===== config.mk =====
export PLATFORM = asap7
export DESIGN_NAME = if_stage
export DESIGN_NICKNAME = d
export VERILOG_FILES = /design/src/rtl/if_stage_pkg.sv /design/src/rtl/if_stage_fetch_fifo.sv /design/src/rtl/if_stage.sv
export SDC_FILE = /design/constraint.sdc
export NUM_CORES = 1
export LEC_CHECK = 0
export BUFFER_PORTS_ARGS = -buffer_cell BUFx3_ASAP7_75t_R
export CAP_MARGIN = 20
export CELL_PAD_IN_SITES_DETAIL_PLACEMENT = 1
export CELL_PAD_IN_SITES_GLOBAL_PLACEMENT = 1
export CORE_ASPECT_RATIO = 0.5
export CORE_UTILIZATION = 40
export CORNER = WC
export CTS_CLUSTER_DIAMETER = 25
export CTS_CLUSTER_SIZE = 10
export DETAILED_ROUTE_END_ITERATION = 12
export GPL_ROUTABILITY_DRIVEN = 0
export PLACE_DENSITY_LB_ADDON = 0.25
export SLEW_MARGIN = 25
export SYNTH_ARGS = -nofsm -noshare
export SYNTH_HDL_FRONTEND = slang
export SYNTH_SLANG_ARGS = --single-unit

===== constraint.sdc =====
# times in ps, capacitances in fF
create_clock -name clk -period 570 [get_ports clk]
set_input_delay 114 -clock clk [delete_from_list [all_inputs] [get_ports clk]]
set_output_delay 114 -clock clk [all_outputs]
set_load 1 [all_outputs]

===== src/rtl/if_stage_pkg.sv =====
// Shared types for the instruction fetch slice: ID-stage payload, word helpers
// and the default fetch start address.
package if_stage_pkg;

  typedef logic [31:0] u32_t;

  typedef struct packed {
    u32_t ir;
    u32_t ia_plus_4;
  } id_params_t;

  localparam u32_t IA_RESET_DEFAULT = 32'h0000_0000;

  function automatic u32_t word_align(u32_t a);
    return a & 32'hFFFF_FFFC;
  endfunction

endpackage


===== src/rtl/if_stage_fetch_fifo.sv =====
// Small synchronous FIFO used for both the fetched-word buffer and the queue
// of IA+4 values that belong to in-flight memory requests.
module fetch_fifo #(
  parameter int unsigned WIDTH = 32,
  parameter int unsigned DEPTH = 2
) (
  input  logic                         clk,
  input  logic                         rst_n,
  input  logic                         push,
  input  logic [WIDTH-1:0]             push_data,
  input  logic                         pop,
  input  logic                         flush,
  output logic [WIDTH-1:0]             head,
  output logic [$clog2(DEPTH+1)-1:0]   count
);

  localparam int unsigned AW = (DEPTH > 1) ? $clog2(DEPTH) : 1;
  localparam int unsigned CW = $clog2(DEPTH + 1);

  logic [WIDTH-1:0] mem [DEPTH];
  logic [AW-1:0]    rd_ptr;
  logic [AW-1:0]    wr_ptr;

  // Pointers wrap at DEPTH so non-power-of-two depths work too.
  function automatic logic [AW-1:0] next_ptr(logic [AW-1:0] p);
    return (p == AW'(DEPTH - 1)) ? '0 : p + AW'(1);
  endfunction

  assign head = mem[rd_ptr];

  always_ff @(posedge clk) begin
    if (!rst_n || flush) begin
      rd_ptr <= '0;
      wr_ptr <= '0;
      count  <= '0;
    end else begin
      if (push) begin
        mem[wr_ptr] <= push_data;
        wr_ptr      <= next_ptr(wr_ptr);
      end
      if (pop) begin
        rd_ptr <= next_ptr(rd_ptr);
      end
      count <= count + CW'(push) - CW'(pop);
    end
  end

endmodule


===== src/rtl/if_stage.sv =====
// Instruction fetch: issues in-order word reads, pairs each returned word with
// its IA+4, buffers the pair for ID and redirects on a taken branch from ID.
module if_stage
  import if_stage_pkg::*;
#(
  parameter u32_t        RESET_IA = IA_RESET_DEFAULT,
  parameter int unsigned DEPTH    = 2
) (
  input  logic       clk,
  input  logic       rst_n,
  output logic       imem_req_valid,
  input  logic       imem_req_ready,
  output u32_t       imem_addr,
  input  logic       imem_rsp_valid,
  input  u32_t       imem_rsp_data,
  output id_params_t id_params,
  output logic       id_valid,
  input  logic       id_ready,
  input  logic       branch_req,
  input  u32_t       branch_ia
);

  localparam int unsigned CW = $clog2(DEPTH + 1);
  localparam int unsigned SW = CW + 1;

  u32_t          ia;
  u32_t          pend_head;
  id_params_t    fifo_head;
  id_params_t    fifo_in;
  logic [CW-1:0] out_cnt;
  logic [CW-1:0] fifo_count;
  logic [CW-1:0] drop_cnt;
  logic [SW-1:0] credit_used;
  logic          pop;
  logic          take;
  logic          accept;
  logic          keep_rsp;

  assign pop    = id_valid && id_ready;
  assign take   = pop && branch_req;
  assign accept = imem_req_valid && imem_req_ready;

  // Outstanding plus buffered words may never exceed DEPTH, which is what keeps
  // the data FIFO from overflowing without any back-pressure on memory.
  assign credit_used    = SW'(out_cnt) + SW'(fifo_count) - SW'(pop);
  assign imem_req_valid = rst_n && !take && (credit_used < SW'(DEPTH));
  assign imem_addr      = word_align(ia);

  assign id_valid  = rst_n && (fifo_count != '0);
  assign id_params = rst_n ? fifo_head : '0;

  assign keep_rsp = imem_rsp_valid && (drop_cnt == '0);
  assign fifo_in  = '{ir: imem_rsp_data, ia_plus_4: pend_head};

  // The pending queue's occupancy is the outstanding-request count.
  fetch_fifo #(
    .WIDTH (32),
    .DEPTH (DEPTH)
  ) u_pend_q (
    .clk       (clk),
    .rst_n     (rst_n),
    .push      (accept),
    .push_data (ia + 32'd4),
    .pop       (imem_rsp_valid),
    .flush     (1'b0),
    .head      (pend_head),
    .count     (out_cnt)
  );

  fetch_fifo #(
    .WIDTH ($bits(id_params_t)),
    .DEPTH (DEPTH)
  ) u_data_fifo (
    .clk       (clk),
    .rst_n     (rst_n),
    .push      (keep_rsp),
    .push_data (fifo_in),
    .pop       (pop),
    .flush     (take),
    .head      (fifo_head),
    .count     (fifo_count)
  );

  always_ff @(posedge clk) begin
    if (!rst_n) begin
      ia       <= RESET_IA;
      drop_cnt <= '0;
    end else begin
      if (take) begin
        ia <= word_align(branch_ia);
      end else if (accept) begin
        ia <= ia + 32'd4;
      end

      // Everything still in flight after this cycle belongs to the wrong path.
      if (take) begin
        drop_cnt <= out_cnt - CW'(imem_rsp_valid);
      end else if (imem_rsp_valid && (drop_cnt != '0)) begin
        drop_cnt <= drop_cnt - CW'(1);
      end
    end
  end

  rsp_needs_request: assert property (
    @(posedge clk) disable iff (!rst_n) imem_rsp_valid |-> (out_cnt != '0)
  );

endmodule


===== asap7_excerpts/config.mk =====
# From asap7/config.mk (excerpt)
# The design's config.mk overrides what is set with ?=.
export DONT_USE_CELLS          = *x1p*_ASAP7* *xp*_ASAP7*
export DONT_USE_CELLS          += SDF* ICG*
export IO_PLACER_H             ?= M4
export IO_PLACER_V             ?= M5
export PLACE_DENSITY ?= 0.60
export MIN_ROUTING_LAYER       ?= M2
export MIN_CLK_ROUTING_LAYER   ?= M4
export MAX_ROUTING_LAYER       ?= M7

===== asap7_excerpts/tech.lef =====
# From asap7/lef/asap7_tech_1x_201209.lef (excerpt)
LAYER M1
  TYPE ROUTING ;
  DIRECTION VERTICAL ;
  PITCH 0.036 ;
  WIDTH 0.018 ;
END M1
LAYER M2
  TYPE ROUTING ;
  DIRECTION HORIZONTAL ;
  WIDTH 0.018 ;
  PITCH 0.045 0.036 ;
END M2
LAYER M3
  TYPE ROUTING ;
  DIRECTION VERTICAL ;
  PITCH 0.036 ;
  WIDTH 0.018 ;
END M3
LAYER M4
  TYPE ROUTING ;
  DIRECTION HORIZONTAL ;
  PITCH 0.048 ;
  WIDTH 0.024 ;
END M4
LAYER M5
  TYPE ROUTING ;
  DIRECTION VERTICAL ;
  PITCH 0.048 ;
  WIDTH 0.024 ;
END M5
LAYER M6
  TYPE ROUTING ;
  DIRECTION HORIZONTAL ;
  PITCH 0.064 ;
  WIDTH 0.032 ;
END M6
LAYER M7
  TYPE ROUTING ;
  DIRECTION VERTICAL ;
  PITCH 0.064 ;
  WIDTH 0.032 ;
  TYPE ROUTING ;
  DIRECTION VERTICAL ;
END M7
# From asap7/lef/asap7sc7p5t_28_R_1x_220121a.lef (excerpt)
SITE asap7sc7p5t
  CLASS CORE ;
  SIZE 0.054 BY 0.270 ;
END asap7sc7p5t

===== asap7_excerpts/setRC.tcl =====
# From asap7/setRC.tcl (excerpt)
# kohm/um and fF/um, for estimates until the routed wires are extracted.
set_layer_rc -layer M2 -resistance 4.62311E-02 -capacitance 1.84542E-01
set_layer_rc -layer M3 -resistance 3.63251E-02 -capacitance 1.53955E-01
set_layer_rc -layer M4 -resistance 2.03083E-02 -capacitance 1.89434E-01
set_layer_rc -layer M5 -resistance 1.93005E-02 -capacitance 1.71593E-01
set_layer_rc -layer M6 -resistance 1.18619E-02 -capacitance 1.76146E-01
set_layer_rc -layer M7 -resistance 1.25311E-02 -capacitance 1.47030E-01
set_wire_rc -signal -resistance 3.23151E-02 -capacitance 1.73323E-01
set_wire_rc -clock -resistance 5.13971E-02 -capacitance 1.44549E-01

===== asap7_excerpts/cells.lib =====
/* Excerpt of the cell library that the flow read, with its values unchanged. It holds, for a
   selection of cell families, the type with the most instances after synthesis of run 1. It also
   covers part of the worst setup path after synthesis of run 1. Delay tables are given for some
   arcs of that path, cut to the rows and columns near its slews and loads. Of an arc's conditions,
   only those that set its delay on the path are kept. Further tables are examples, with their first
   few index points only. All files have the units and conditions of the first. Other cells,
   attributes and tables are omitted. */
/* asap7/lib/NLDM/asap7sc7p5t_AO_RVT_SS_nldm_211120.lib.gz */
library (asap7sc7p5t_AO_RVT_SS_nldm_211120) {
  delay_model : table_lookup;
  capacitive_load_unit (1,ff);
  leakage_power_unit : "1pW";
  time_unit : "1ps";
  voltage_unit : "1V";
  nom_temperature : 100;
  nom_voltage : 0.63;
  operating_conditions (PVT_0P63V_100C) {
    process : 1;
    temperature : 100;
    voltage : 0.63;
  }
  lu_table_template (delay_template_7x7_x1) {
    variable_1 : input_net_transition;
    variable_2 : total_output_net_capacitance;
  }
  cell (AO21x1_ASAP7_75t_R) {
    area : 0.08748;
    leakage_power () {
      value : 1595.57;
    }
    pin (Y) {
      direction : output;
      function : "(A1 * A2) + (B)";
    }
    pin (A1) {
      direction : input;
      capacitance : 0.514506;
    }
    pin (A2) {
      direction : input;
      capacitance : 0.528252;
    }
    pin (B) {
      direction : input;
      capacitance : 0.529141;
    }
  }
  cell (AO32x1_ASAP7_75t_R) {
    area : 0.11664;
    pin (Y) {
      direction : output;
      function : "(A1 * A2 * A3) + (B1 * B2)";
      timing () {
        related_pin : "A3";
        timing_sense : positive_unate;
        timing_type : combinational;
        when : "(A1 * A2 * B1 * !B2)";
        cell_fall (delay_template_7x7_x1) {
          index_1 ("20, 40");
          index_2 ("0.72, 1.44");
          values ( \
            "48.4796, 53.771", \
            "53.504, 58.8017" \
          );
        }
      }
    }
    pin (A1) {
      direction : input;
      capacitance : 0.466978;
    }
    pin (A2) {
      direction : input;
      capacitance : 0.382854;
    }
    pin (A3) {
      direction : input;
      capacitance : 0.431154;
    }
    pin (B1) {
      direction : input;
      capacitance : 0.415392;
    }
    pin (B2) {
      direction : input;
      capacitance : 0.373094;
    }
  }
}
/* asap7/lib/NLDM/asap7sc7p5t_INVBUF_RVT_SS_nldm_220122.lib.gz */
library (asap7sc7p5t_INVBUF_RVT_SS_nldm_211120) {
  lu_table_template (delay_template_7x7_x1) {
    variable_1 : input_net_transition;
    variable_2 : total_output_net_capacitance;
  }
  cell (BUFx2_ASAP7_75t_R) {
    area : 0.0729;
    leakage_power () {
      value : 1885.9;
    }
    pin (Y) {
      direction : output;
      function : "A";
    }
    pin (A) {
      direction : input;
      capacitance : 0.5065;
    }
  }
  cell (BUFx6f_ASAP7_75t_R) {
    area : 0.1458;
    pin (Y) {
      direction : output;
      function : "A";
      timing () {
        related_pin : "A";
        timing_sense : positive_unate;
        timing_type : combinational;
        cell_fall (delay_template_7x7_x1) {
          index_1 ("5, 10, 20, 40");
          index_2 ("2.88, 5.76, 11.52");
          values ( \
            "23.4347, 26.8166, 32.4494", \
            "25.3251, 28.6431, 34.2268", \
            "28.8082, 32.1925, 37.8381", \
            "35.6888, 39.0962, 44.7122" \
          );
        }
      }
    }
    pin (A) {
      direction : input;
      capacitance : 1.11924;
    }
  }
}
/* asap7/lib/NLDM/asap7sc7p5t_SEQ_RVT_SS_nldm_220123.lib */
library (asap7sc7p5t_SEQ_RVT_SS_nldm_220123) {
  lu_table_template (delay_template_7x7) {
    variable_1 : input_net_transition;
    variable_2 : total_output_net_capacitance;
  }
  power_lut_template (passive_power_template_7x1) {
    variable_1 : input_transition_time;
  }
  cell (DFFHQNx1_ASAP7_75t_R) {
    area : 0.2916;
    leakage_power () {
      value : 3148.24;
    }
    pin (QN) {
      direction : output;
      function : "IQN";
      timing () {
        related_pin : "CLK";
        timing_sense : non_unate;
        timing_type : rising_edge;
        cell_fall (delay_template_7x7) {
          index_1 ("5, 10");
          index_2 ("0.72, 1.44");
          values ( \
            "68.9433, 77.2515", \
            "70.7562, 79.0601" \
          );
        }
      }
    }
    pin (CLK) {
      direction : input;
      capacitance : 0.446638;
      internal_power () {
        when : "(!D * !QN)";
        fall_power (passive_power_template_7x1) {
          index_1 ("5, 10, 20");
          values ( \
            "0.451302, 0.449199, 0.445102" \
          );
        }
      }
    }
    pin (D) {
      direction : input;
      capacitance : 0.524726;
    }
    ff (IQN,IQNN) {
      clocked_on : "CLK";
      next_state : "!D";
    }
  }
}
/* asap7/lib/NLDM/asap7sc7p5t_SIMPLE_RVT_SS_nldm_211120.lib.gz */
library (asap7sc7p5t_SIMPLE_RVT_SS_nldm_211120) {
  lu_table_template (delay_template_7x7_x1) {
    variable_1 : input_net_transition;
    variable_2 : total_output_net_capacitance;
  }
  cell (NOR2x1_ASAP7_75t_R) {
    area : 0.08748;
    leakage_power () {
      value : 1352.53;
    }
    pin (Y) {
      direction : output;
      function : "(!A * !B)";
    }
    pin (A) {
      direction : input;
      capacitance : 0.940205;
    }
    pin (B) {
      direction : input;
      capacitance : 0.955654;
    }
  }
  cell (OR3x1_ASAP7_75t_R) {
    area : 0.08748;
    pin (Y) {
      direction : output;
      function : "(A) + (B) + (C)";
      timing () {
        related_pin : "C";
        timing_sense : positive_unate;
        timing_type : combinational;
        cell_fall (delay_template_7x7_x1) {
          index_1 ("20, 40");
          index_2 ("0.72, 1.44, 2.88");
          values ( \
            "46.2898, 51.8108, 60.8392", \
            "49.9615, 55.4759, 64.4735" \
          );
        }
      }
    }
    pin (A) {
      direction : input;
      capacitance : 0.549179;
    }
    pin (B) {
      direction : input;
      capacitance : 0.510903;
    }
    pin (C) {
      direction : input;
      capacitance : 0.511424;
    }
  }
  cell (XNOR2x1_ASAP7_75t_R) {
    area : 0.17496;
    pin (Y) {
      direction : output;
      function : "(A * B) + (!A * !B)";
      timing () {
        related_pin : "B";
        timing_sense : positive_unate;
        timing_type : combinational;
        when : "A";
        cell_fall (delay_template_7x7_x1) {
          index_1 ("10, 20, 40, 80");
          index_2 ("0.72, 1.44, 2.88");
          values ( \
            "27.3878, 31.1442, 37.9753", \
            "31.0089, 34.7693, 41.5887", \
            "37.6758, 41.4012, 48.2223", \
            "47.159, 50.9787, 57.9874" \
          );
        }
      }
    }
    pin (A) {
      direction : input;
      capacitance : 1.3931;
    }
    pin (B) {
      direction : input;
      capacitance : 1.40192;
    }
  }
}

Word level (Yosys, flattened, before mapping)
Memory sizes are Yosys's and may differ from the RTL's. A register that Yosys moved wholly into a read port is not among the register bits.
Cells that the tools add are included.
{ "totals": {"output_inout_bits": 98, "n_memories": 2, "regBits": 42, "mem_bits_rw": 192} }
{ "classes": {"order_cmp": 1, "addsub": 13, "bitwise_logic": 1, "muxes": 19, "n_reduce_logical": 17} }
{ "memory_table": {"columns": ["name", "depth", "width", "read_ports", "rd_clocked_by_memory_dff", "wr", "line", "text"], "rows": [
  ["u_data_fifo.mem", 2, 64, 1, 1, 1, "if_stage_fetch_fifo.sv:20", "logic [WIDTH-1:0] mem [DEPTH];"],
  ["u_pend_q.mem", 2, 32, 1, 1, 1, "if_stage_fetch_fifo.sv:20", null]
]} }
{ "ops": {"columns": ["operator", "count"], "rows": [
  ["two-way mux 32 bit", 2],
  ["two-way mux 64 bit", 1],
  ["adder 32 x 3 -> 32 bit, second input constant", 1],
  ["two-way mux 1 bit", 14],
  ["logical AND 1 bit", 8],
  ["nonzero test 2 bit", 4],
  ["subtractor 2 x 1 -> 2 bit", 3],
  ["adder 1 bit, second input constant", 4],
  ["adder 2 x 1 -> 2 bit", 2],
  ["two-way mux 2 bit", 2],
  ["adder 2 x 2 -> 3 bit", 1],
  ["< comparator 3 x 2 -> 1 bit, second input constant", 1],
  ["subtractor 3 x 1 -> 3 bit", 1],
  ["zero test 1 bit", 2],
  ["zero test 2 bit", 1],
  ["OR reduction 2 bit", 1],
  ["subtractor 2 x 1 -> 2 bit, second input constant", 1],
  ["logical OR 1 bit", 1],
  ["NOT 1 bit", 1]
]} }

Longest topological paths before layout
Gate-level depths: netlist of run 1.
{ "depth": {"depth_word": 11, "depth_mapped": 9} }

Modules after synthesis
From an unflattened synthesis of run 1, not the netlist that was laid out.
{ "unflattened": {"cells_unflattened": 1328, "area_unflattened_um2": 166.912} }
{ "by_module_without_submodules": {"columns": ["mod", "seq_area_each_um2", "area_each_um2", "cells_each", "n_inst"], "rows": [
  ["fetch_fifo at u_data_fifo", 38.783, 84.214, 644, 1],
  ["fetch_fifo at u_pend_q", 20.120, 43.827, 335, 1],
  ["if_stage", 9.331, 38.870, 349, 1]
]} }

Least setup slack after synthesis of run 1
OpenSTA, ideal clock, no wires.
{ "synth_timing": {"path_kind": "register to register", "from": "register ia[2]", "to": "register ia[28]", "path_stages_with_launch": 10, "setup_time_ps": 8.2, "path_slack_ps": 51.3, "required_ps": 561.8, "t_arrival_ps": 510.4, "path_cell_list": "DFFHQNx1 -> BUFx6f -> OR4x2 -> OR2x2 -> BUFx6f -> OR4x2 -> OR3x1 -> XNOR2x1 -> AO32x1 -> BUFx3"} }
{ "synth_via": {"elab_chain_len": 3} }
{ "synth_lines": {"columns": ["element", "line", "text"], "rows": [
  ["start: declaration", "if_stage.sv:26", "u32_t ia;"],
  ["start signal: assignment", "if_stage.sv:90", "ia <= word_align(branch_ia);"],
  ["start signal: assignment", "if_stage.sv:92", "ia <= ia + 32'd4;"],
  ["adder 32 x 3 -> 32 bit", "if_stage.sv:92", null],
  ["two-way mux 32 bit", "if_stage.sv:91", "end else if (accept) begin"],
  ["two-way mux 32 bit", "if_stage.sv:89", "if (take) begin"]
]} }
No other way between the ends. The select of a mux whose other input is x is not followed.
A chain may end at the register's enable or synchronous reset.

Worst setup path after layout of run 1
{ "layout_timing": {"from": "register u_data_fifo.count[0]", "to": "output imem_req_valid"} }
{ "layout_via": {"elab_chain_len": 7, "elab_cells_between_ends": 10, "classes_between": "2 x add/sub; 1 x order compare; 7 x reduce/logical"} }
{ "layout_lines": {"columns": ["element", "line", "text"], "rows": [
  ["start: declaration", "if_stage_fetch_fifo.sv:14", "output logic [$clog2(DEPTH+1)-1:0] count"],
  ["start signal: assignment", "if_stage_fetch_fifo.sv:44", "count <= count + CW'(push) - CW'(pop);"],
  ["parallel branches: the longest is 6 deep, another holds adder 2 x 2 -> 3 bit", null, null],
  ["logical AND 1 bit *", "if_stage.sv:46", "assign imem_req_valid = rst_n && !take && (credit_used < SW'(DEPTH));"],
  ["end: declaration", "if_stage.sv:11", "output logic imem_req_valid,"]
]} }
Every way passes the cells marked *.

The excerpt's cells in the synthesized netlist of run 1
{ "synth_cells_by_type": {"columns": ["cell_type", "count", "total_area_um2"], "rows": [
  ["DFFHQNx1", 226, 65.902],
  ["AO21x1", 201, 17.583],
  ["NOR2x1", 161, 14.084],
  ["BUFx2", 157, 11.445],
  ["AO32x1", 24, 2.799],
  ["OR3x1", 19, 1.662],
  ["BUFx6f", 3, 0.437],
  ["XNOR2x1", 2, 0.350],
  ["types not in the excerpt (25)", 494, 43.827],
  ["total", 1287, 158.091]
]} }

Slew, load and delay along the worst setup path after synthesis of run 1
OpenSTA, ideal clock, no wires.
{ "synth_path_start": {"path_kind": "register to register", "launch_clock_arrival_ps": 0.0} }
{ "synth_arcs": {"columns": ["cell_type", "pins", "edges", "in_slew_ps", "output_load_fF", "cell_delay_ps"], "rows": [
  ["DFFHQNx1", "CLK->QN", "rise->fall", 0.0, 1.12, 71.7],
  ["BUFx6f", "A->Y", "fall->fall", 35.8, 5.41, 37.3],
  ["OR4x2", "A->Y", "fall->fall", 16.9, 4.34, 78.9],
  ["OR2x2", "A->Y", "fall->fall", 43.7, 1.12, 43.8],
  ["BUFx6f", "A->Y", "fall->fall", 16.4, 5.82, 31.0],
  ["OR4x2", "B->Y", "fall->fall", 17.1, 2.16, 73.2],
  ["OR3x1", "C->Y", "fall->fall", 32.0, 2.22, 58.9],
  ["XNOR2x1", "B->Y", "fall->fall", 34.1, 1.48, 39.7],
  ["AO32x1", "A3->Y", "fall->fall", 26.3, 0.59, 49.1],
  ["BUFx3", "A->Y", "fall->fall", 17.4, 0.52, 27.0]
]} }
{ "synth_path_end": {"t_arrival_ps": 510.4, "required_ps": 561.8, "path_slack_ps": 51.3} }

==> qor.txt, run 1 <==
Port-buffer cells - 161
final wirelength - 3370 µm
crit path DAT - 443 ps
synthesized-area fraction occupied by adder cells - 0%
critical path class - reg2out
Slew Limit Fails - 0
sequential fraction of the synthesis area - 41.7%
status - finished clean
r2r setup slk - 45 ps
Wirelength per Cell - 2.23 µm
Startpoint Class - flip-flop
clock slew at reported path FFs - 18 ps
synth top area cells - DFFHQNx1 (42%), AO21x1 (11%), NOR2x1 (8.9%), BUFx2 (7.2%), NAND2x1 (5.8%)
DR DRC count - 0
Fin Hold WS - 8.68 ps
RSZ-0062 raised after global routing - yes
gr ovfl total - 0
layer with the highest usage - M2
CTS H-tree depth - 1
number of DRC markers in iteration 0 - 228
die extent in y - 16.1 µm
I/O pins - 168
Global Route Usage Sum - 8.25%
Area growth syn-to-layout - 13.0%
Ant. Diodes - 0
via count - 10800
GR Util M3 - 16.6%
fraction of final layout cells with drive strength greater than 1 - 34.2%
die width - 30.1 µm
Hold Vio Cnt, Final - 0
fill count - 2511
area share of xor/xnor cells in the synthesized design - 3.16%
Hold WC Path Type - in2reg
Avg Synthesized Cell Area - 0.123 µm²
worst setup path end - imem_req_valid
Peak VDD IR - 0.00246 V
Compound-Gate Fraction of Synth Area - 22.7%
TritonCTS buffer count - 26
clk buf depth - 3
Max Cap Viol - 0
Synth Cell Area - 158 µm²
worst path required time - 456 ps
fin crit share - 97.7%
setup_tns - 0 ps
Yosys warnings - 1
CTS Sinks - 226
Slew headroom - 37.5%
die area - 484 µm²
DP HPWL - 2400 µm
fin nets - 1443
P_leak - 2430 nW
share of the synthesized area in the top cell type - 41.7%
global-route wire length before repair - 5210 µm
TritonCTS clock tree - built
number of nets still failing antenna checks after routing - 0
clk root buf - BUFx8
RR Startpoint - u_data_fifo.count[0]
vias in the first global route - 10500
Worst Tran Pin Value - 200 ps
area of the core - 387 µm²
post-synth top area cell - DFFHQNx1
CP endpoint kind - output pin
Vias per Instance - 7.12
clock skew - 17.5 ps
maximum number of pins on one net before global-route repair - 62
PD cells - 7650 mW/mm²
Mapped Cells - 1287
Synth cell types - 33
simple-gate area share of the yosys netlist - 21.2%
Final setup viols - 0
Synth Register Bits - 226
critical path peak fanout - 6
Min Clock Period, post-route - 557 ps
R2R depth - 8
FF-to-FF End - u_pend_q.mem[1][22]
M2 Usage GRT - 19.3%
GRT M4 Usage - 1.98%
Achievable Freq - 1800 MHz
# rows - 51
CP Launch Point - u_data_fifo.count[0]
Initial Util - 40.9%
First-pass DRT Iterations - 4
Clock Latency Late Sink - 139 ps
largest family of logic cells by synthesized area - compound AO/OA/AOI/OAI gates
==> placed cells by master, fill, tap and decap left out, types with 19 or more instances in the layout <==
| cell | count |
|---|---|
| XNOR2x2 | 26 |
| BUFx3 | 172 |
| OA211x2 | 69 |
| AND2x2 | 56 |
| BUFx16f | 23 |
| NAND2x1 | 103 |
| AO32x1 | 24 |
| OR3x1 | 19 |
| INVx1 | 130 |
| OA21x2 | 48 |
| AO21x1 | 201 |
| DFFHQNx1 | 223 |
| NOR2x1 | 161 |
| BUFx2 | 39 |
==> cells in the mapped netlist (all sizes together) <==
library cell and count:
AND2 56, AND3 14, AND4 1, AO21 201, AO211 1, AO221 2, AO32 24, AOI21 5
AOI211 1, AOI221 2, BUF 162, DFFHQN 226, INV 130, NAND2 104, NAND3 1, NOR2 161
NOR3 3, OA21 48, OA211 69, OAI21 8, OR2 6, OR3 20, OR4 9, OR5 1
TIELO 1, XNOR2 28, XOR2 3
==> through the flow <==
step	area (µm²)	total power, mW	setup WS [ps]	utilization, %	std cells
after detailed placement	168	0.980	33.3	43.5	1458
final	179	1.37	13.3	46.2	1511
after CTS	178	1.38	1.98	45.9	1500
after floorplan	158	0.923	51.3	-	1290
after global placement	168	0.971	36.3	43.5	1458
after global routing	179	1.42	-4.74	46.2	1511
==> flip-flops by register name (all words and copies together), names as in the netlist, named ones only <==
| signal | flops |
|---|---|
| drop_cnt | 2 |
| ia | 30 |
| u_data_fifo.count | 2 |
| u_data_fifo.mem | 124 |
| u_data_fifo.rd_ptr | 1 |
| u_data_fifo.wr_ptr | 1 |
| u_pend_q.count | 2 |
| u_pend_q.mem | 60 |
| u_pend_q.rd_ptr | 1 |
| u_pend_q.wr_ptr | 1 |
==> worst min-delay path by stage <==
stage                            start            endpoint  cells past startpoint
global placement    u_pend_q.mem[0][3]  u_pend_q.mem[0][3]                      1
floorplan           u_pend_q.mem[0][3]  u_pend_q.mem[0][3]                      1
global route             branch_ia[11]              ia[11]                      2
detailed placement  u_pend_q.mem[0][3]  u_pend_q.mem[0][3]                      1
finish                   branch_ia[10]              ia[10]                      2
CTS                      branch_ia[10]              ia[10]                      2
==> where the power goes <==
group | total (mW) | switching (mW) | internal (mW) | leakage, nW
clock network | 0.395 | 0.149 | 0.247 | 187
logic | 0.349 | 0.141 | 0.206 | 1600
registers | 0.623 | 0.0723 | 0.550 | 639
==> critical path, cell delays in order, from the launching register on <==
cell and delay, ps:
DFFHQNx2 117, OA21x2 51, OR3x1 60, AND3x1 42, BUFx3 33
==> area by class of cell <==
class	instances	area, µm²	share of cell area, %
clock buffer	36	8.63	4.83
clock inverter	2	0.452	0.253
tie	4	0.175	0.0979
multi-input combinational	768	74.5	41.7
tap	128	3.73	2.09
inverter	130	5.69	3.18
sequential	226	66.0	36.9
timing repair buffer	217	19.5	10.9
==> cells by family (layout without fill, tap and decap cells) <==
group	after synthesis	in the layout
AO/OA/AOI/OAI	361	361
AND/OR/NAND/NOR	376	376
XOR/XNOR	31	31
flip-flops	226	226
other	1	4
buffers and inverters	292	385
==> repair_timing <==
action | 4_1_cts | 5_1_grt
setup buffers | 4 | 10
pin swaps | 1 | 2
gates resized for setup | 2 | 7
endpoints found under the setup margin | 43 | 32
hold buffers | 0 | 0
gates cloned | 0 | 1
endpoints found under the hold margin | 0 | 0
==> per-layer routing <==
| metal | up-vias | wire (µm) |
|---|---|---|
| M6 | 0 | 0 |
| M2 | 5860 | 1440 |
| M7 | - | 0 |
| M3 | 441 | 1590 |
| M5 | 0 | 150 |
| M1 | 4290 | - |
| M4 | 160 | 200 |
Note: power is estimated with default switching activity, not from simulation.
==> run 2: changes to the inputs <==
--- a/config.mk
+++ b/config.mk
@@ -17,7 +17,8 @@
 export DETAILED_ROUTE_END_ITERATION = 12
 export GPL_ROUTABILITY_DRIVEN = 0
 export PLACE_DENSITY_LB_ADDON = 0.25
-export SLEW_MARGIN = 25
 export SYNTH_ARGS = -nofsm -noshare
 export SYNTH_HDL_FRONTEND = slang
+export SYNTH_HIERARCHICAL = 1
+export SYNTH_MINIMUM_KEEP_SIZE = 0
 export SYNTH_SLANG_ARGS = --single-unit
==> run 2 against run 1 <==
The run now ends with negative setup slack unresolved. Cell count grew 10%. Utilization grew 2.3 points. Sequential share of layout area shrank 2.8 points. Via count grew 3.6%. Register-to-register slack lost 29 ps. Cell area grew 12%. Critical endpoint is now id_params[33]. Largest cell class unchanged.
==> qor.txt, run 2 <==
status - finished with violations
failing checks - negative setup slack
via count - 11100
commonest non-fill, non-tap cell in the layout - DFFHQNx1
CTS Sinks - 234
clock slew at reported path FFs - 17 ps
critical path class - reg2out
Global Route Usage Sum - 8.17%
main flop type after synthesis - DFFHQNx1
post-route setup slack - -14.7 ps
DP HPWL - 2510 µm
async set-reset flop share out of synthesis - 0%
# rows - 53
synthesized-area fraction occupied by adder cells - 0%
simple-gate area share of the yosys netlist - 23.0%
PD cells - 8420 mW/mm²
Largest Register - u_data_fifo/mem
Cells after DPL - 1598
Ant. Diodes - 0
Synth top cells by count - DFFHQNx1 (234), OA21x2 (223), NAND2x1 (207), INVx1 (139), AO21x1 (112)
area share of xor/xnor cells in the synthesized design - 3.09%
Min Clock Period, post-route - 585 ps
Total Power - 1.69 mW
synth top area cells - DFFHQNx1 (41%), OA21x2 (14%), NAND2x1 (11%), AO21x1 (5.9%), NOR2x1 (5.3%)
Compound-Gate Fraction of Synth Area - 22.7%
Synth cell types - 30
number of DRC markers in iteration 0 - 229
number of nets still failing antenna checks after routing - 0
share of the synthesized area in the top cell type - 40.9%
die width - 30.9 µm
Slew headroom - 33.5%
Startpoint Class - flip-flop
gr ovfl total - 0
Area growth syn-to-layout - 20.0%
Synth Cell Area - 167 µm²
Max Cap Viol - 0
post-cts hold buffer count - 0
fill count - 2636
TritonCTS buffer count - 27
die extent in y - 16.4 µm
Synth Register Bits - 234
Port-buffer cells - 163
clock skew - 16.6 ps
Final setup viols - 32
Hold Vio Cnt, Final - 0
Vias per Instance - 6.70
Top Registers - u_data_fifo/mem: 128 flops, u_pend_q/mem: 64 flops, ia: 30 flops
clk buf depth - 3
CTS H-tree depth - 1
area of the core - 413 µm²
worst path required time - 456 ps
fin crit share - 103%
fraction of final layout cells with drive strength greater than 1 - 47.4%
die area - 508 µm²
Slew Limit Fails - 0
sequential fraction of the synthesis area - 40.9%
Hold WC Path Type - in2reg
Wirelength per Cell - 2.14 µm
P_leak - 2740 nW
maximum number of pins on one net before global-route repair - 76
crit path DAT - 471 ps
Achievable Freq - 1710 MHz
leading cell type by number of instances after synthesis - DFFHQNx1
Yosys warnings - 34
Peak VDD IR - 0.00381 V
critical path peak fanout - 8
Worst Tran Pin Value - 213 ps
clk root buf - BUFx8
area occupied by multi-input gates - 85.2 µm²
Avg Synthesized Cell Area - 0.126 µm²
fin util - 48.5%
I/O pins - 168
Clock Latency Late Sink - 139 ps
max reg flops - 128
Initial Util - 40.4%
Mapped Cells - 1328
DR DRC count - 0
global-route wire length before repair - 5460 µm
vias in the first global route - 11100
TritonCTS clock tree - built
register area - 68.3 µm²
fin cells - 1662
most frequent cells in the layout - DFFHQNx1 (232), OA21x2 (223), BUFx3 (170)
post-synth top area cell - DFFHQNx1
First-pass DRT Iterations - 3
RSZ-0062 raised after global routing - yes
fin nets - 1588
largest family of logic cells by synthesized area - simple AND/OR/NAND/NOR gates
CP endpoint kind - output pin
final wirelength - 3560 µm
==> run 2: final timing paths <==
| check | startpoint | endpoint | slack, ps | cells past startpoint |
|---|---|---|---|---|
| max | flip-flop | id_params[33] | -15 | 7 |
| min | imem_rsp_data[6] | u_data_fifo/mem[0][38] | 9 | 2 |
| max reg2reg | u_data_fifo/count[1] | u_pend_q/mem[1][15] | 15 | 12 |
| min reg2reg | u_pend_q/mem[1][22] | u_pend_q/mem[1][22] | 98 | 2 |
==> run 2: repair_timing <==
item	4_1_cts	5_1_grt
resized for setup	38	56
setup endpoints to repair	84	97
setup buffers	15	3
pin swaps	0	1
cloned	2	5
==> run 2: final cells by class <==
class,count,area share [%]
inverters,145,3.28
tie cells,9,0.197
well taps,133,1.94
multi-input cells,846,42.6
clock buffers,38,4.51
flip-flops and latches,234,34.1
repair buffers,255,13.1
clock inverters,2,0.269
==> run 2: cell families after synthesis <==
group                     count (synthesis)
xor gates and xnor gates                 32
DFF                                     234
and+or+nand+nor                         437
other                                     1
AOI/OAI and AO/OA                       377
buffers and inverters                   247
==> run 2: critical path, stage by stage (launching register included) <==
cell,delay (ps)
DFFHQNx3,117
BUFx6f,41
BUFx12f,31
BUFx12f,33
NAND2x1,17
OA21x2,34
AND2x2,27
BUFx3,26
==> run 2: through the flow <==
| stage | hold slack [ps] | setup TNS (ps) | setup WS, ps | area (µm²) |
|---|---|---|---|---|
| 6_report | 8.74 | -287 | -14.7 | 200 |
| 5_1_grt | 1.45 | -1171 | -30.9 | 200 |
| 4_1_cts | 3.69 | -1061 | -20.4 | 197 |
| 3_5_place_dp | 97.2 | -2648 | -44.6 | 184 |
| 3_3_place_gp | 97.2 | -2461 | -42.2 | 184 |
| 2_1_floorplan | 94.7 | -4151 | -79.3 | 171 |
==> run 2: metal layers <==
layer,track usage (%),wire [µm],vias to the layer above
M3,16.7,1680,324
M2,19.4,1580,6055
M4,1.74,156,160
M7,0,0,-
M5,1.76,145,0
M6,0,0,0
M1,-,-,4595
==> run 2: power by group <==
part	leakage, nW	internal, mW	total (mW)	switching, mW
logic	1840	0.350	0.553	0.201
clock network	197	0.259	0.417	0.157
registers	711	0.610	0.716	0.106
==> run 3: changes to the inputs <==
==> constraint.sdc (replaced) <==
# times in ps, capacitances in fF
create_clock -name clk -period 570 [get_ports clk]
set_input_delay 85.5 -clock clk [delete_from_list [all_inputs] [get_ports clk]]
set_output_delay 85.5 -clock clk [all_outputs]
set_load 1 [all_outputs]
==> run 3 against run 2 <==
The flow now finishes without violations. Clock skew increased by 1.2 ps. Sequential cell count did not move. Die area is the same. Combinational power about the same. First-iteration DRC count rose by 12%. Sequential power is essentially flat. Non-clock buffer count is 20 higher. Clock power hardly changed. Critical path depth did not move. Routed wire length hardly changed.
==> qor.txt, run 3 (synthesized netlist as in run 2, its figures left out) <==
DR DRC count - 0
post-route cell area - 201 µm²
crit path DAT - 478 ps
area of the core - 413 µm²
Max Cap Viol - 0
global-route wire length before repair - 5370 µm
DP HPWL - 2410 µm
Ant. Diodes - 0
die area - 508 µm²
max reg flops - 128
Slew Limit Fails - 0
Hold WC Path Type - in2reg
Area growth syn-to-layout - 20.6%
PD cells - 8370 mW/mm²
Largest Register - u_data_fifo/mem
CP endpoint kind - output pin
# rows - 53
worst path required time - 485 ps
Hold Vio Cnt, Final - 0
critical path peak fanout - 7
Vias per Instance - 6.66
fin crit share - 98.9%
P_leak - 2720 nW
First-pass DRT Iterations - 4
r2r setup slk - 15 ps
post-route setup slack - 6.17 ps
die extent in y - 16.4 µm
Clock Latency Late Sink - 141 ps
clock skew - 17.8 ps
clk root buf - BUFx8
number of nets still failing antenna checks after routing - 0
Initial Util - 40.4%
most frequent cells in the layout - DFFHQNx1 (232), OA21x2 (223), NAND2x1 (164)
number of DRC markers in iteration 0 - 257
Top Registers - u_data_fifo/mem: 128 flops, u_pend_q/mem: 64 flops, ia: 30 flops
TritonCTS clock tree - built
worst slack, placed - -8.02 ps
final wirelength - 3560 µm
Wirelength per Cell - 2.12 µm
Slew headroom - 29.4%
clock slew at reported path FFs - 18 ps
status - finished clean
Global Route Usage Sum - 8.01%
vias in the first global route - 11200
I/O pins - 168
RSZ-0062 raised after global routing - yes
critical path class - reg2out
Final setup viols - 0
clk buf depth - 3
gr ovfl total - 0
Achievable Freq - 1770 MHz
Peak VDD IR - 0.00280 V
maximum number of pins on one net before global-route repair - 87
Startpoint Class - flip-flop
via count - 11200
CTS Sinks - 234
die width - 30.9 µm
fraction of final layout cells with drive strength greater than 1 - 47.7%
Worst Tran Pin Value - 226 ps
fin nets - 1608
CTS H-tree depth - 1
Min Clock Period, post-route - 564 ps
TritonCTS buffer count - 27
setup_tns - 0 ps
commonest non-fill, non-tap cell in the layout - DFFHQNx1
Port-buffer cells - 163
Post-DP Area - 182 µm²
-- run 3: cell types whose count changed in the layout (fill, tap and decap cells not counted), moves of 3 or more --
| cell | change |
|---|---|
| BUFx3 | -7 |
| BUFx12f | -4 |
| BUFx6f | -11 |
| BUFx4f | -3 |
| BUFx16f | +4 |
| BUFx2 | +41 |
-- run 3: report_power, final --
part	switching (mW)	total [mW]	internal (mW)
sequential	0.103	0.713	0.609
clock	0.159	0.419	0.259
combinational	0.200	0.552	0.350
-- run 3: repair_timing --
item | in CTS | in global routing
pin swaps | 0 | 1
hold endpoints to repair | 71 | 6
hold buffers | 40 | 6
setup buffers | 1 | 7
cloned | 0 | 9
resized for setup | 5 | 52
endpoints found under the setup margin | 59 | 118
-- run 3: routing by layer --
metal / track usage, % / up-vias / wire length [µm]
M4: 1.74 / 160 / 164
M5: 1.94 / 0 / 155
M1: - / 4634 / -
M7: 0 / - / 0
M3: 16.3 / 374 / 1650
M6: 0 / 0 / 0
M2: 18.9 / 6036 / 1600
-- run 3: worst max-delay path, cell delays in order (launching register included) --
cell and delay (ps):
DFFHQNx3 110, BUFx12f 41, BUFx6f 38, BUFx16f 37, NAND2x2 15, OA21x2 35, AND2x4 28, BUFx6f 24
-- run 3: layout make-up --
| cell class | count | area [µm²] |
|---|---|---|
| fill | 2705 | 211 |
| inverter | 145 | 6.55 |
| clock buffer | 38 | 9.03 |
| tie | 9 | 0.394 |
| clock inverter | 2 | 0.539 |
| tap | 133 | 3.88 |
| sequential | 234 | 68.3 |
| multi-input combinational | 846 | 85.2 |
| timing repair buffer | 275 | 27.4 |
-- run 3: worst paths after layout --
kind	endpoint	depth (start not counted)	startpoint
worst max-delay path	id_params[16]	7	flip-flop
worst min-delay path	u_data_fifo/mem[0][57]	3	imem_rsp_data[25]
worst max register to register	u_pend_q/mem[1][2]	12	u_data_fifo/count[0]
worst min register to register	u_data_fifo/mem[1][15]	2	u_data_fifo/mem[1][15]
-- run 3: through the flow --
stage	std cells	power [mW]	util [%]	hold slack, ps
2_1_floorplan	1336	1.15	-	87.4
3_3_place_gp	1579	1.23	44.2	97.2
3_5_place_dp	1579	1.24	44.2	97.3
4_1_cts	1660	1.66	47.2	0.418
5_1_grt	1682	1.74	48.8	-0.0997
6_report	1682	1.68	48.8	7.18
